File: src/rtl/dvp_pattern_tx.sv
// Synthetic OV7670-style DVP source: pclk = clk/2, vsync/href/data change on pclk falls.
// Optional macro DVP_TX_INC_PATTERN_EN adds the incrementing pattern on pattern_sel=1.
`timescale 1ns/1ps
module dvp_pattern_tx #(
    parameter int H_ACTIVE    = 40,
    parameter int V_ACTIVE    = 30,
    parameter int H_BLANK     = 16,
    parameter int VSYNC_LINES = 3,
    parameter int V_BACK      = 2,
    parameter int V_FRONT     = 2
) (
    input  logic        clk,
    input  logic        reset_n,
    input  logic        enable,
    input  logic [1:0]  pattern_sel,
    input  logic [15:0] solid_rgb565,
    output logic        cam_pclk,
    output logic        cam_vsync,
    output logic        cam_href,
    output logic [7:0]  cam_dat,
    output logic        frame_done,
    output logic [15:0] frame_count
);

    typedef enum logic [2:0] {
        S_IDLE, S_VSYNC, S_VBACK, S_ACTIVE, S_VFRONT
    } state_t;

    localparam logic [11:0] HA_TC  = 12'(2 * H_ACTIVE - 1);
    localparam logic [11:0] HB_TC  = 12'(H_BLANK - 1);
    localparam logic [11:0] VS_TC  = 12'(VSYNC_LINES - 1);
    localparam logic [11:0] VB_TC  = 12'(V_BACK - 1);
    localparam logic [11:0] VA_TC  = 12'(V_ACTIVE - 1);
    localparam logic [11:0] VF_TC  = 12'(V_FRONT - 1);
    localparam logic [11:0] BAR_TC = 12'(H_ACTIVE / 8 - 1);

    state_t      state_q, state_d;
    logic        ph_q;
    logic        hb_q, hb_d;          // 1 while in the horizontal blank part of a line
    logic [11:0] hcnt_q, hcnt_d;      // byte index (active part) or blank tick index
    logic [11:0] line_q, line_d;      // line index within the current state
    logic [2:0]  bar_q, bar_d;
    logic [11:0] barpx_q, barpx_d;
    logic [1:0]  pat_q;
    logic [15:0] solid_q;
    logic        vsync_q, href_q, done_q;
    logic [7:0]  dat_q;
    logic [15:0] fcnt_q;

    logic        line_end, latch, done_d, href_d, vsync_d;
    logic [11:0] line_tc;
    logic [15:0] pix;
    logic [7:0]  byte_sel, dat_d;

    function automatic logic [15:0] bar_rgb(input logic [2:0] idx);
        case (idx)
            3'd0:    bar_rgb = 16'hFFFF;
            3'd1:    bar_rgb = 16'hFFE0;
            3'd2:    bar_rgb = 16'h07FF;
            3'd3:    bar_rgb = 16'h07E0;
            3'd4:    bar_rgb = 16'hF81F;
            3'd5:    bar_rgb = 16'hF800;
            3'd6:    bar_rgb = 16'h001F;
            default: bar_rgb = 16'h0000;
        endcase
    endfunction

    always_comb begin
        case (state_q)
            S_VSYNC:  line_tc = VS_TC;
            S_VBACK:  line_tc = VB_TC;
            S_ACTIVE: line_tc = VA_TC;
            default:  line_tc = VF_TC;
        endcase
    end

    // Next position/state; outputs are registered from these next values so
    // they appear on the very tick that enters a position.
    always_comb begin
        state_d  = state_q;
        hb_d     = hb_q;
        hcnt_d   = hcnt_q;
        line_d   = line_q;
        bar_d    = bar_q;
        barpx_d  = barpx_q;
        done_d   = 1'b0;
        latch    = 1'b0;
        line_end = hb_q && (hcnt_q == HB_TC);

        if (state_q == S_IDLE) begin
            if (enable) begin
                state_d = S_VSYNC;
                hb_d    = 1'b0;
                hcnt_d  = 12'd0;
                line_d  = 12'd0;
                latch   = 1'b1;
            end
        end else begin
            if (!hb_q && (hcnt_q == HA_TC)) begin
                hb_d   = 1'b1;
                hcnt_d = 12'd0;
            end else if (line_end) begin
                hb_d   = 1'b0;
                hcnt_d = 12'd0;
            end else begin
                hcnt_d = hcnt_q + 12'd1;
            end

            if (line_end) begin
                if (line_q == line_tc) begin
                    line_d = 12'd0;
                    case (state_q)
                        S_VSYNC:  state_d = (V_BACK == 0) ? S_ACTIVE : S_VBACK;
                        S_VBACK:  state_d = S_ACTIVE;
                        S_ACTIVE: begin
                            state_d = (V_FRONT == 0) ? S_IDLE : S_VFRONT;
                            done_d  = (V_FRONT == 0);
                        end
                        default: begin
                            state_d = S_IDLE;
                            done_d  = 1'b1;
                        end
                    endcase
                end else begin
                    line_d = line_q + 12'd1;
                end
            end
        end

        // Bar tracking: advance on the first byte of each new pixel.
        if ((state_d == S_ACTIVE) && !hb_d) begin
            if (hcnt_d == 12'd0) begin
                bar_d   = 3'd0;
                barpx_d = 12'd0;
            end else if (!hcnt_d[0]) begin
                if (barpx_q == BAR_TC) begin
                    bar_d   = bar_q + 3'd1;
                    barpx_d = 12'd0;
                end else begin
                    barpx_d = barpx_q + 12'd1;
                end
            end
        end
    end

    always_comb begin
        pix = solid_q;
        if (pat_q == 2'd0) pix = bar_rgb(bar_d);
        byte_sel = hcnt_d[0] ? pix[7:0] : pix[15:8];
`ifdef DVP_TX_INC_PATTERN_EN
        if (pat_q == 2'd1) byte_sel = hcnt_d[7:0] + line_d[7:0];
`endif
        vsync_d = (state_d == S_VSYNC);
        href_d  = (state_d == S_ACTIVE) && !hb_d;
        dat_d   = href_d ? byte_sel : 8'h00;
    end

    always_ff @(posedge clk or negedge reset_n) begin
        if (!reset_n) begin
            ph_q    <= 1'b0;
            state_q <= S_IDLE;
            hb_q    <= 1'b0;
            hcnt_q  <= 12'd0;
            line_q  <= 12'd0;
            bar_q   <= 3'd0;
            barpx_q <= 12'd0;
            pat_q   <= 2'd0;
            solid_q <= 16'd0;
            vsync_q <= 1'b0;
            href_q  <= 1'b0;
            dat_q   <= 8'd0;
            done_q  <= 1'b0;
            fcnt_q  <= 16'd0;
        end else begin
            ph_q   <= ~ph_q;
            done_q <= 1'b0;
            if (ph_q) begin
                state_q <= state_d;
                hb_q    <= hb_d;
                hcnt_q  <= hcnt_d;
                line_q  <= line_d;
                bar_q   <= bar_d;
                barpx_q <= barpx_d;
                vsync_q <= vsync_d;
                href_q  <= href_d;
                dat_q   <= dat_d;
                done_q  <= done_d;
                if (latch) begin
                    pat_q   <= pattern_sel;
                    solid_q <= solid_rgb565;
                end
                if (done_d) fcnt_q <= fcnt_q + 16'd1;
            end
        end
    end

    assign cam_pclk    = ph_q;
    assign cam_vsync   = vsync_q;
    assign cam_href    = href_q;
    assign cam_dat     = dat_q;
    assign frame_done  = done_q;
    assign frame_count = fcnt_q;

endmodule

File: config.mk
export PLATFORM = ihp-sg13g2
export DESIGN_NAME = dvp_pattern_tx
export DESIGN_NICKNAME = d
export VERILOG_FILES = /design/src/rtl/dvp_pattern_tx.sv
export SDC_FILE = /design/constraint.sdc
export NUM_CORES = 1
export LEC_CHECK = 0
export BUFFER_PORTS_ARGS = -buffer_cell sg13g2_buf_2
export CAP_MARGIN = 20
export CORE_MARGIN = 20
export CORE_UTILIZATION = 40
export CTS_CLUSTER_SIZE = 8
export DETAILED_ROUTE_END_ITERATION = 10
export MAX_ROUTING_LAYER = Metal4
export PLACE_DENSITY = 0.63
export SYNTH_ARGS = -nofsm -noshare
export SYNTH_HDL_FRONTEND = slang
export SYNTH_SLANG_ARGS = --single-unit
File: constraint.sdc
create_clock -name clk -period 2.2 [get_ports clk]
set_input_delay 0.22 -clock clk [delete_from_list [all_inputs] [get_ports clk]]
set_output_delay 0.22 -clock clk [all_outputs]
set_load 0.02 [all_outputs]
Word level (Yosys, flattened, before mapping):

Cells that the tools add are included.

* bits in registers: 89
* bits of input ports: 21
* output and inout port bits: 28
* logic and storage cells: 88

* add/subtract/negate cells: 5
* equal/unequal tests: 17
* mux-type cells: 36
* bitwise gates (word level): 1
* reductions and logical operators: 15

Operator list (number)
* 2-to-1 mux 12 bit: 11
* case mux 16 bit (7 select lines): 1
* adder 12 x 1 -> 12 bit (second input constant): 3
* 2-to-1 mux 3 bit: 8
* adder 16 x 1 -> 16 bit (second input constant): 1
* 2-to-1 mux 16 bit: 1
* 2-to-1 mux 8 bit: 2
* equality test 3 x 2 -> 1 bit (second input constant): 5
* equality test 12 bit: 1
* equality test 12 x 3 -> 1 bit (second input constant): 1
* equality test 12 x 4 -> 1 bit (second input constant): 1
* equality test 12 x 7 -> 1 bit (second input constant): 1
* logical NOT 12 bit: 1
* 2-to-1 mux 1 bit: 11
* case mux 5 bit (2 select lines): 1
* equality test 3 x 1 -> 1 bit (second input constant): 3
* equality test 3 bit (second input constant): 3
* case mux 3 bit (3 select lines): 1
* logical NOT 3 bit: 2
* AND reduction 3 bit: 2
* AND reduction 2 bit: 2
* adder 3 x 1 -> 3 bit (second input constant): 1
* logical AND 1 bit: 3
* OR reduction 3 bit: 1
* 6 further kinds: 7

Logic depth before layout (Yosys ltp):

Gate-level depths: netlist of run 1.

* word-level depth: 14
* depth in mapped cells: 13

Worst setup path before layout of run 1:

No wires, ideal clock.

* path type: reg-to-reg
* start point: register hcnt_q[0]
* end point: register fcnt_q[15] (netlist: frame_count[15])
* library setup time: 0.124 ns
* arrival: 1.523 ns
* path slack: 0.552 ns
* stages on the path, launching flop included: 12
* buffers on the path: 3
* clock period less this slack: 1.648 ns
* cell sequence: dfrbpq_1 > buf_4 > and4_1 > buf_2 > nand4_1 > nor3_2 > nand4_1 > nor2_2 > and3_1 > buf_2 > nand4_1 > xnor2_1

* cells in the longest elaborated chain, start to end: 5

RTL lines
* start, declared: line 40 `logic [11:0] hcnt_q, hcnt_d;`
* start signal, assigned: line 180 `hcnt_q <= hcnt_d;`
* equality test 12 x 4 -> 1 bit: line 88 `line_end = hb_q && (hcnt_q == HB_TC);`
* logical AND 1 bit: line 88
* 2-to-1 mux 1 bit: line 109 `if (line_end) begin`
* 2-to-1 mux 1 bit: line 90 `if (state_q == S_IDLE) begin`
* AND reduction 2 bit (no source line)
* end signal, assigned: line 192 `if (done_d) fcnt_q <= fcnt_q + 16'd1;`
* end, declared: line 48 `logic [15:0] fcnt_q;`

Every way passes these cells.
A chain may end at the register's enable or synchronous reset.

Worst setup path after layout of run 1:

* start point: register hcnt_q[8]
* end point: register barpx_q[7]

* cells in the longest elaborated chain, start to end: 8
* elaborated cells on any way between the ends: 21
* those cells by class: 1 x add/sub; 4 x eq/ne; 10 x mux; 6 x reduce/logical

RTL lines
* parallel branches: the longest is 8 deep, another holds adder 12 x 1 -> 12 bit
* end signal, assigned: line 183 `barpx_q <= barpx_d;`
* end, declared: line 43 `logic [11:0] barpx_q, barpx_d;`

Several ways; the timed one is not identified.

==> flow_summary.ini, run 1 <==
[drt]
vias = 3894
drc = 0
wirelength_mm = 15.40
drt_iter0_markers = 225
first_pass_iters = 4
wl_per_cell_um = 25.08
routed_via_density = 6.342
final_antenna_net_count = 0

[clocking]
clockRootBuffer = buf_8
path_clk_slew_ns = 0.03
htree_levels = 4
cts.sink_count = 89
numCtsBuffers = 17
clock_latency_ns = 0.30
cts_tree = done
clockBufferDepth = 2
cts_resized = 0

[sta]
setup_viol = 0
max_slew_margin = 0.8310
fin_worst_skew_ns = 0.01000
tightest_slew_ns = 0.4238
hold_viol = 0
hold_ws_ns = 0.08740
period_share = 0.9014
setup_tns_ns = 0
setup_ws_ns = 0.2169
drv_fanout = 1
rsz0062_at_grt = no
slew_viol_final = 0
final.min_clock_period_ns = 1.983
fmax_mhz = 504.3

[placed_design]
hpwl_mm = 11.82
portBuffers = 48
place.gp.congestion = 0.6201
dp.cells = 589
dp_slack_ns = 0.1542

[setup_path]
crit_start = hcnt_q[8]$_DFFE_PN0P_
slowest_delay_ns = 0.30
path_buf_inv = 1
cp_cell_sequence = nor4_2 > nand4_1 > nor3_2 > a221oi_1 > o21ai_1 > buf_1 > nor2_2 > nor2_1
rr_startpoint = hcnt_q[8]$_DFFE_PN0P_
crit_fanout = 8
critPathLaunchType = register
worstPathRequired_ns = 2.37
crit_arrival_ns = 2.15
r2r_end = barpx_q[7]$_DFFE_PN0P_
crit_family = simple AND/OR/NAND/NOR gates
r2r_setup_slack_ns = 0.22
rr_worst_depth = 8
cpMaxStageDelayCell = nor4_2
crit_type = register to register
worst_setup_path_end_kind = register

[logic_synthesis]
synth-warning-count = 1
syn_inst = 544
avgSynthCellArea_um2 = 16.25
synth_nets = 565
yosysUniqueCellTypes = 32
synth_compound_area_frac = 0.1305
syn_area_um2 = 8842
synthMuxAreaShare = 0.03284
seq_area_frac_synth = 0.4932
synth_seq_cells = 89
synth_comb_area_leader = simple AND/OR/NAND/NOR gates
synthSimpleGateAreaFrac = 0.2317
synth-xor-area-share = 0.04761

[die]
core-area_um2 = 21300
die_y_um = 188.7
nWellTaps = 0
start_util = 0.4150
ios = 49
dieArea_um2 = 35600
die_w_um = 188.7
rows = 38

[global_routing]
grt_pass1_wl_mm = 25.09
first_global_vias = 4073
grt_usage = 0.08220
antenna_found_initial = 0
grt.overflow.total = 0
grt_max_degree = 17

[layout]
drive_gt1_frac = 0.1270
diodes = 0
fin_cells = 614
layout.nets = 630
syn2layout_area_growth_pct = 12.46
fillers = 1255

[run_status]
status = finished with violations
violations = max-fanout violations

[worst_hold_path]
whs_endpoint = solid_q[6]$_DFFE_PN0P_
hp-start = solid_rgb565[6]
hold_depth = 3
hold_class = input port to register

[pwr]
power_density_nw_per_um2 = 485.8
peakVddDrop_uv = 4938
power_leakage_nw = 767.8

[run]
drv_cap = 0
[cell usage after synthesis, drive strengths merged]
master,number,area share
nand3,20,0.021
buf,45,0.049
and3,3,0.0043
a21o,15,0.022
nor4,11,0.016
dfrbpq,89,0.49
nand2b,13,0.013
nand2,52,0.043
nor2,44,0.038
a22oi,13,0.016
nor3,24,0.028
nand3b,2,0.0029
nor2b,9,0.0096
a221oi,1,0.0016
and4,9,0.015
a21oi,30,0.031
nand4,18,0.022
mux2,16,0.033
o21ai,59,0.061
xor2,11,0.018
or2,5,0.0051
xnor2,18,0.030
or3,3,0.0043
inv,24,0.015
and2,10,0.010
[cell families (layout without fill, tap and decap cells)]
family / after synthesis / count (layout)
buffers and inverters: 69 / 139
flip-flops: 89 / 89
AO/OA/AOI/OAI: 118 / 118
multiplexers: 16 / 16
AND/OR/NAND/NOR: 223 / 223
XOR/XNOR: 29 / 29
[layer usage]
metal / global-route usage / up-vias / routed length [um]
Metal2: 0.1443 / 1757 / 8098
Metal5: - / - / 0
Metal4: 0.0002494 / 0 / 245
Metal1: - / 2082 / -
Metal3: 0.09751 / 55 / 7053
[power by group]
| group | switching, W | total, W | internal (W) |
|---|---|---|---|
| Clock | 0.000505 | 0.00160 | 0.00110 |
| Sequential | 0.000142 | 0.00260 | 0.00246 |
| Combinational | 0.000360 | 0.000630 | 0.000269 |
[cells in the final DEF (no fill, tap or decap), types with 4 or more instances in the layout]
cell type / count
nor2_1: 40
a22oi_1: 13
and4_1: 9
and2_1: 10
inv_1: 31
xnor2_1: 18
buf_2: 50
nor4_1: 9
o21ai_1: 59
nor3_1: 20
nand2_1: 52
nor2_2: 4
xor2_1: 11
buf_16: 16
buf_1: 41
nor3_2: 4
a21oi_1: 30
nand2b_1: 13
mux2_1: 16
or2_1: 5
nand4_1: 18
nand3_1: 20
dfrbpq_1: 89
nor2b_1: 8
a21o_1: 15
[worst register-to-register path: cells and delay by family (launching register included)]
family / cells / stage delay (ns)
AND/OR/NAND/NOR: 5 / 0.85
AO/OA/AOI/OAI: 2 / 0.52
buffers and inverters: 1 / 0.25
flip-flops: 1 / 0.24
[flip-flops by register name (all words and copies together), names as in the netlist]
name / cells
bar_q: 3
barpx_q: 12
cam_dat: 8
cam_href: 1
cam_pclk: 1
cam_vsync: 1
frame_count: 16
frame_done: 1
hb_q: 1
hcnt_q: 12
line_q: 12
pat_q: 2
solid_q: 16
state_q: 3
[repair_timing]
action,4_1_cts,5_1_grt
hold buffers,0,0
hold endpoints to repair,0,0
setup buffers,0,1
setup endpoints to repair,0,9
[per-stage QoR]
stage          total power [W]  utilization  area, um2
2_1_floorplan         0.003130            -       8842
3_3_place_gp          0.003223       0.4294       9148
3_5_place_dp          0.003239       0.4294       9148
4_1_cts               0.004865       0.4664       9936
5_1_grt               0.005031       0.4667       9943
6_report              0.004830       0.4667       9943
[worst max path at each step]
stage / cells past startpoint / end
after floorplan: 11 / frame_count[15]$_DFFE_PN0P_
after global placement: 12 / bar_q[1]$_DFFE_PN0P_
after detailed placement: 8 / barpx_q[10]$_DFFE_PN0P_
after CTS: 8 / barpx_q[10]$_DFFE_PN0P_
after global routing: 10 / barpx_q[6]$_DFFE_PN0P_
final: 8 / barpx_q[7]$_DFFE_PN0P_
[cell type report]
class / count / area (um2) / share of cell area
Inverter: 24 / 130.6 / 0.01314
Sequential cell: 89 / 4360 / 0.4385
Timing Repair Buffer: 91 / 751.2 / 0.07555
Clock inverter: 7 / 38.10 / 0.003832
Clock buffer: 17 / 749.3 / 0.07536
Multi-Input combinational cell: 386 / 3914 / 0.3936
Note: power is estimated with default switching activity, not from simulation.
==> run 2: changes to the inputs <==
- MAX_ROUTING_LAYER: Metal4 -> not set
- PLACE_DENSITY: 0.63 -> 0.64
==> flow_summary.ini, run 2 (same netlist as run 1, synthesis figures left out) <==
[sta]
fin_worst_skew_ns = 0.004714
fmax_mhz = 486.9
tightest_slew_ns = 0.5257
drv_fanout = 1
max_slew_margin = 0.7903
period_share = 0.9335
rsz0062_at_grt = no
slew_viol_final = 0
setup_viol = 0
setup_tns_ns = 0
setup_ws_ns = 0.1463
final.min_clock_period_ns = 2.054
hold_viol = 0

[die]
dieArea_um2 = 35600
core-area_um2 = 21300
die_y_um = 188.7
die_w_um = 188.7
ios = 49
nWellTaps = 0
start_util = 0.4150
rows = 38

[setup_path]
cp_cell_sequence = buf_1 > nand4_1 > buf_1 > o21ai_1 > nand2b_1 > a21o_1 > nand4_1 > buf_1 > nand3b_1 > nand4_1 > a22oi_1
crit_cells = 11
worstPathRequired_ns = 2.35
rr_startpoint = hcnt_q[0]$_DFFE_PN0P_
critPathLaunchType = register
slowest_delay_ns = 0.26
cpMaxStageDelayCell = nand4_1
path_buf_inv = 3
crit_fanout = 8
crit_type = register to register
r2r_end = cam_dat[1]$_DFFE_PN0P_
rr_worst_depth = 11
worst_setup_path_end_kind = register
r2r_setup_slack_ns = 0.15
crit_family = simple AND/OR/NAND/NOR gates
crit_arrival_ns = 2.20

[layout]
final_area_um2 = 9963
fillers = 1278
layout_commonest_cell = dfrbpq_1
syn2layout_area_growth_pct = 12.68
drive_gt1_frac = 0.1338
final_cell_mix = 89 x dfrbpq_1, 59 x o21ai_1, 52 x nand2_1, 52 x buf_2, 40 x nor2_1
fin_cells = 613
diodes = 0
layout.nets = 629

[placed_design]
placed_cell_area_um2 = 9168
place.gp.congestion = 0.5043
hpwl_mm = 11.82
dp_slack_ns = 0.2377
dp.cells = 589
portBuffers = 48

[run]
drv_cap = 0

[global_routing]
antenna_found_initial = 0
grt.overflow.total = 0
first_global_vias = 4036
grt_usage = 0.06027
grt_max_degree = 17
grt_pass1_wl_mm = 25.34

[clocking]
cts.sink_count = 89
clockBufferDepth = 2
cts_tree = done
clock_latency_ns = 0.29
numCtsBuffers = 17
htree_levels = 4
clockRootBuffer = buf_8
path_clk_slew_ns = 0.03
cts_hold_buffers = 0

[pwr]
total_power_w = 0.004839
power_leakage_nw = 761.8
peakVddDrop_uv = 2911
power_density_nw_per_um2 = 485.7

[worst_hold_path]
whs_endpoint = solid_q[6]$_DFFE_PN0P_
hold_class = input port to register
hp-start = solid_rgb565[6]
hold_depth = 3

[drt]
first_pass_iters = 4
final_antenna_net_count = 0
drt_iter0_markers = 218
routed_via_density = 6.369
wirelength_mm = 15.56
drc = 0
wl_per_cell_um = 25.38
vias = 3904

[run_status]
status = finished with violations
violations = max-fanout violations
## run 2: cell types whose count changed in the layout (fill, tap and decap cells not counted), sizes merged
cell / delta
buf: -1
## run 2: layout make-up
class                           instances  area [um2]  share of cell area
Sequential cell                        89        4360              0.4376
Clock buffer                           17       749.3             0.07521
Timing Repair Buffer                   90       763.9             0.07667
Inverter                               24       130.6             0.01311
Clock inverter                          7       38.10            0.003824
Multi-Input combinational cell        386        3921              0.3936
## run 2: worst register-to-register path, stage by stage, from the launching register on
cell and delay (ns):
dfrbpq_1 0.18, buf_1 0.15, nand4_1 0.26, buf_1 0.20
o21ai_1 0.12, nand2b_1 0.10, a21o_1 0.13, nand4_1 0.11
buf_1 0.17, nand3b_1 0.10, nand4_1 0.26, a22oi_1 0.14
## run 2: how the worst max path moves through the flow
stage	startpoint	end
2_1_floorplan	hcnt_q[0]$_DFFE_PN0P_	frame_count[15]$_DFFE_PN0P_
3_3_place_gp	state_q[0]$_DFFE_PN0P_	bar_q[1]$_DFFE_PN0P_
3_5_place_dp	hcnt_q[8]$_DFFE_PN0P_	barpx_q[9]$_DFFE_PN0P_
4_1_cts	hcnt_q[0]$_DFFE_PN0P_	cam_dat[1]$_DFFE_PN0P_
5_1_grt	hcnt_q[0]$_DFFE_PN0P_	cam_dat[1]$_DFFE_PN0P_
6_report	hcnt_q[0]$_DFFE_PN0P_	cam_dat[1]$_DFFE_PN0P_
## run 2: repair_timing
action,CTS,global route
setup buffers,0,0
endpoints found under the setup margin,0,3
resized for setup,0,1
## run 2: layer usage
metal | vias up | wire (um) | track usage | share of wire
Metal1 | 2076 | - | - | -
Metal2 | 1777 | 8102 | 0.1479 | 0.52
Metal3 | 51 | 7131 | 0.09866 | 0.46
Metal4 | 0 | 322 | 0 | 0.021
Metal5 | - | 0 | 0 | 0
## run 2: through the flow
step | hold WS (ns) | utilization
CTS | 0.06761 | 0.4673
global placement | 0.2727 | 0.4303
global route | 0.07474 | 0.4676
floorplan | 0.2749 | -
finish | 0.09090 | 0.4676
detailed placement | 0.2836 | 0.4303
## run 2: where the power goes
group	internal, W	switching, W
clock network	0.00110	0.000503
logic	0.000272	0.000375
registers	0.00246	0.000135
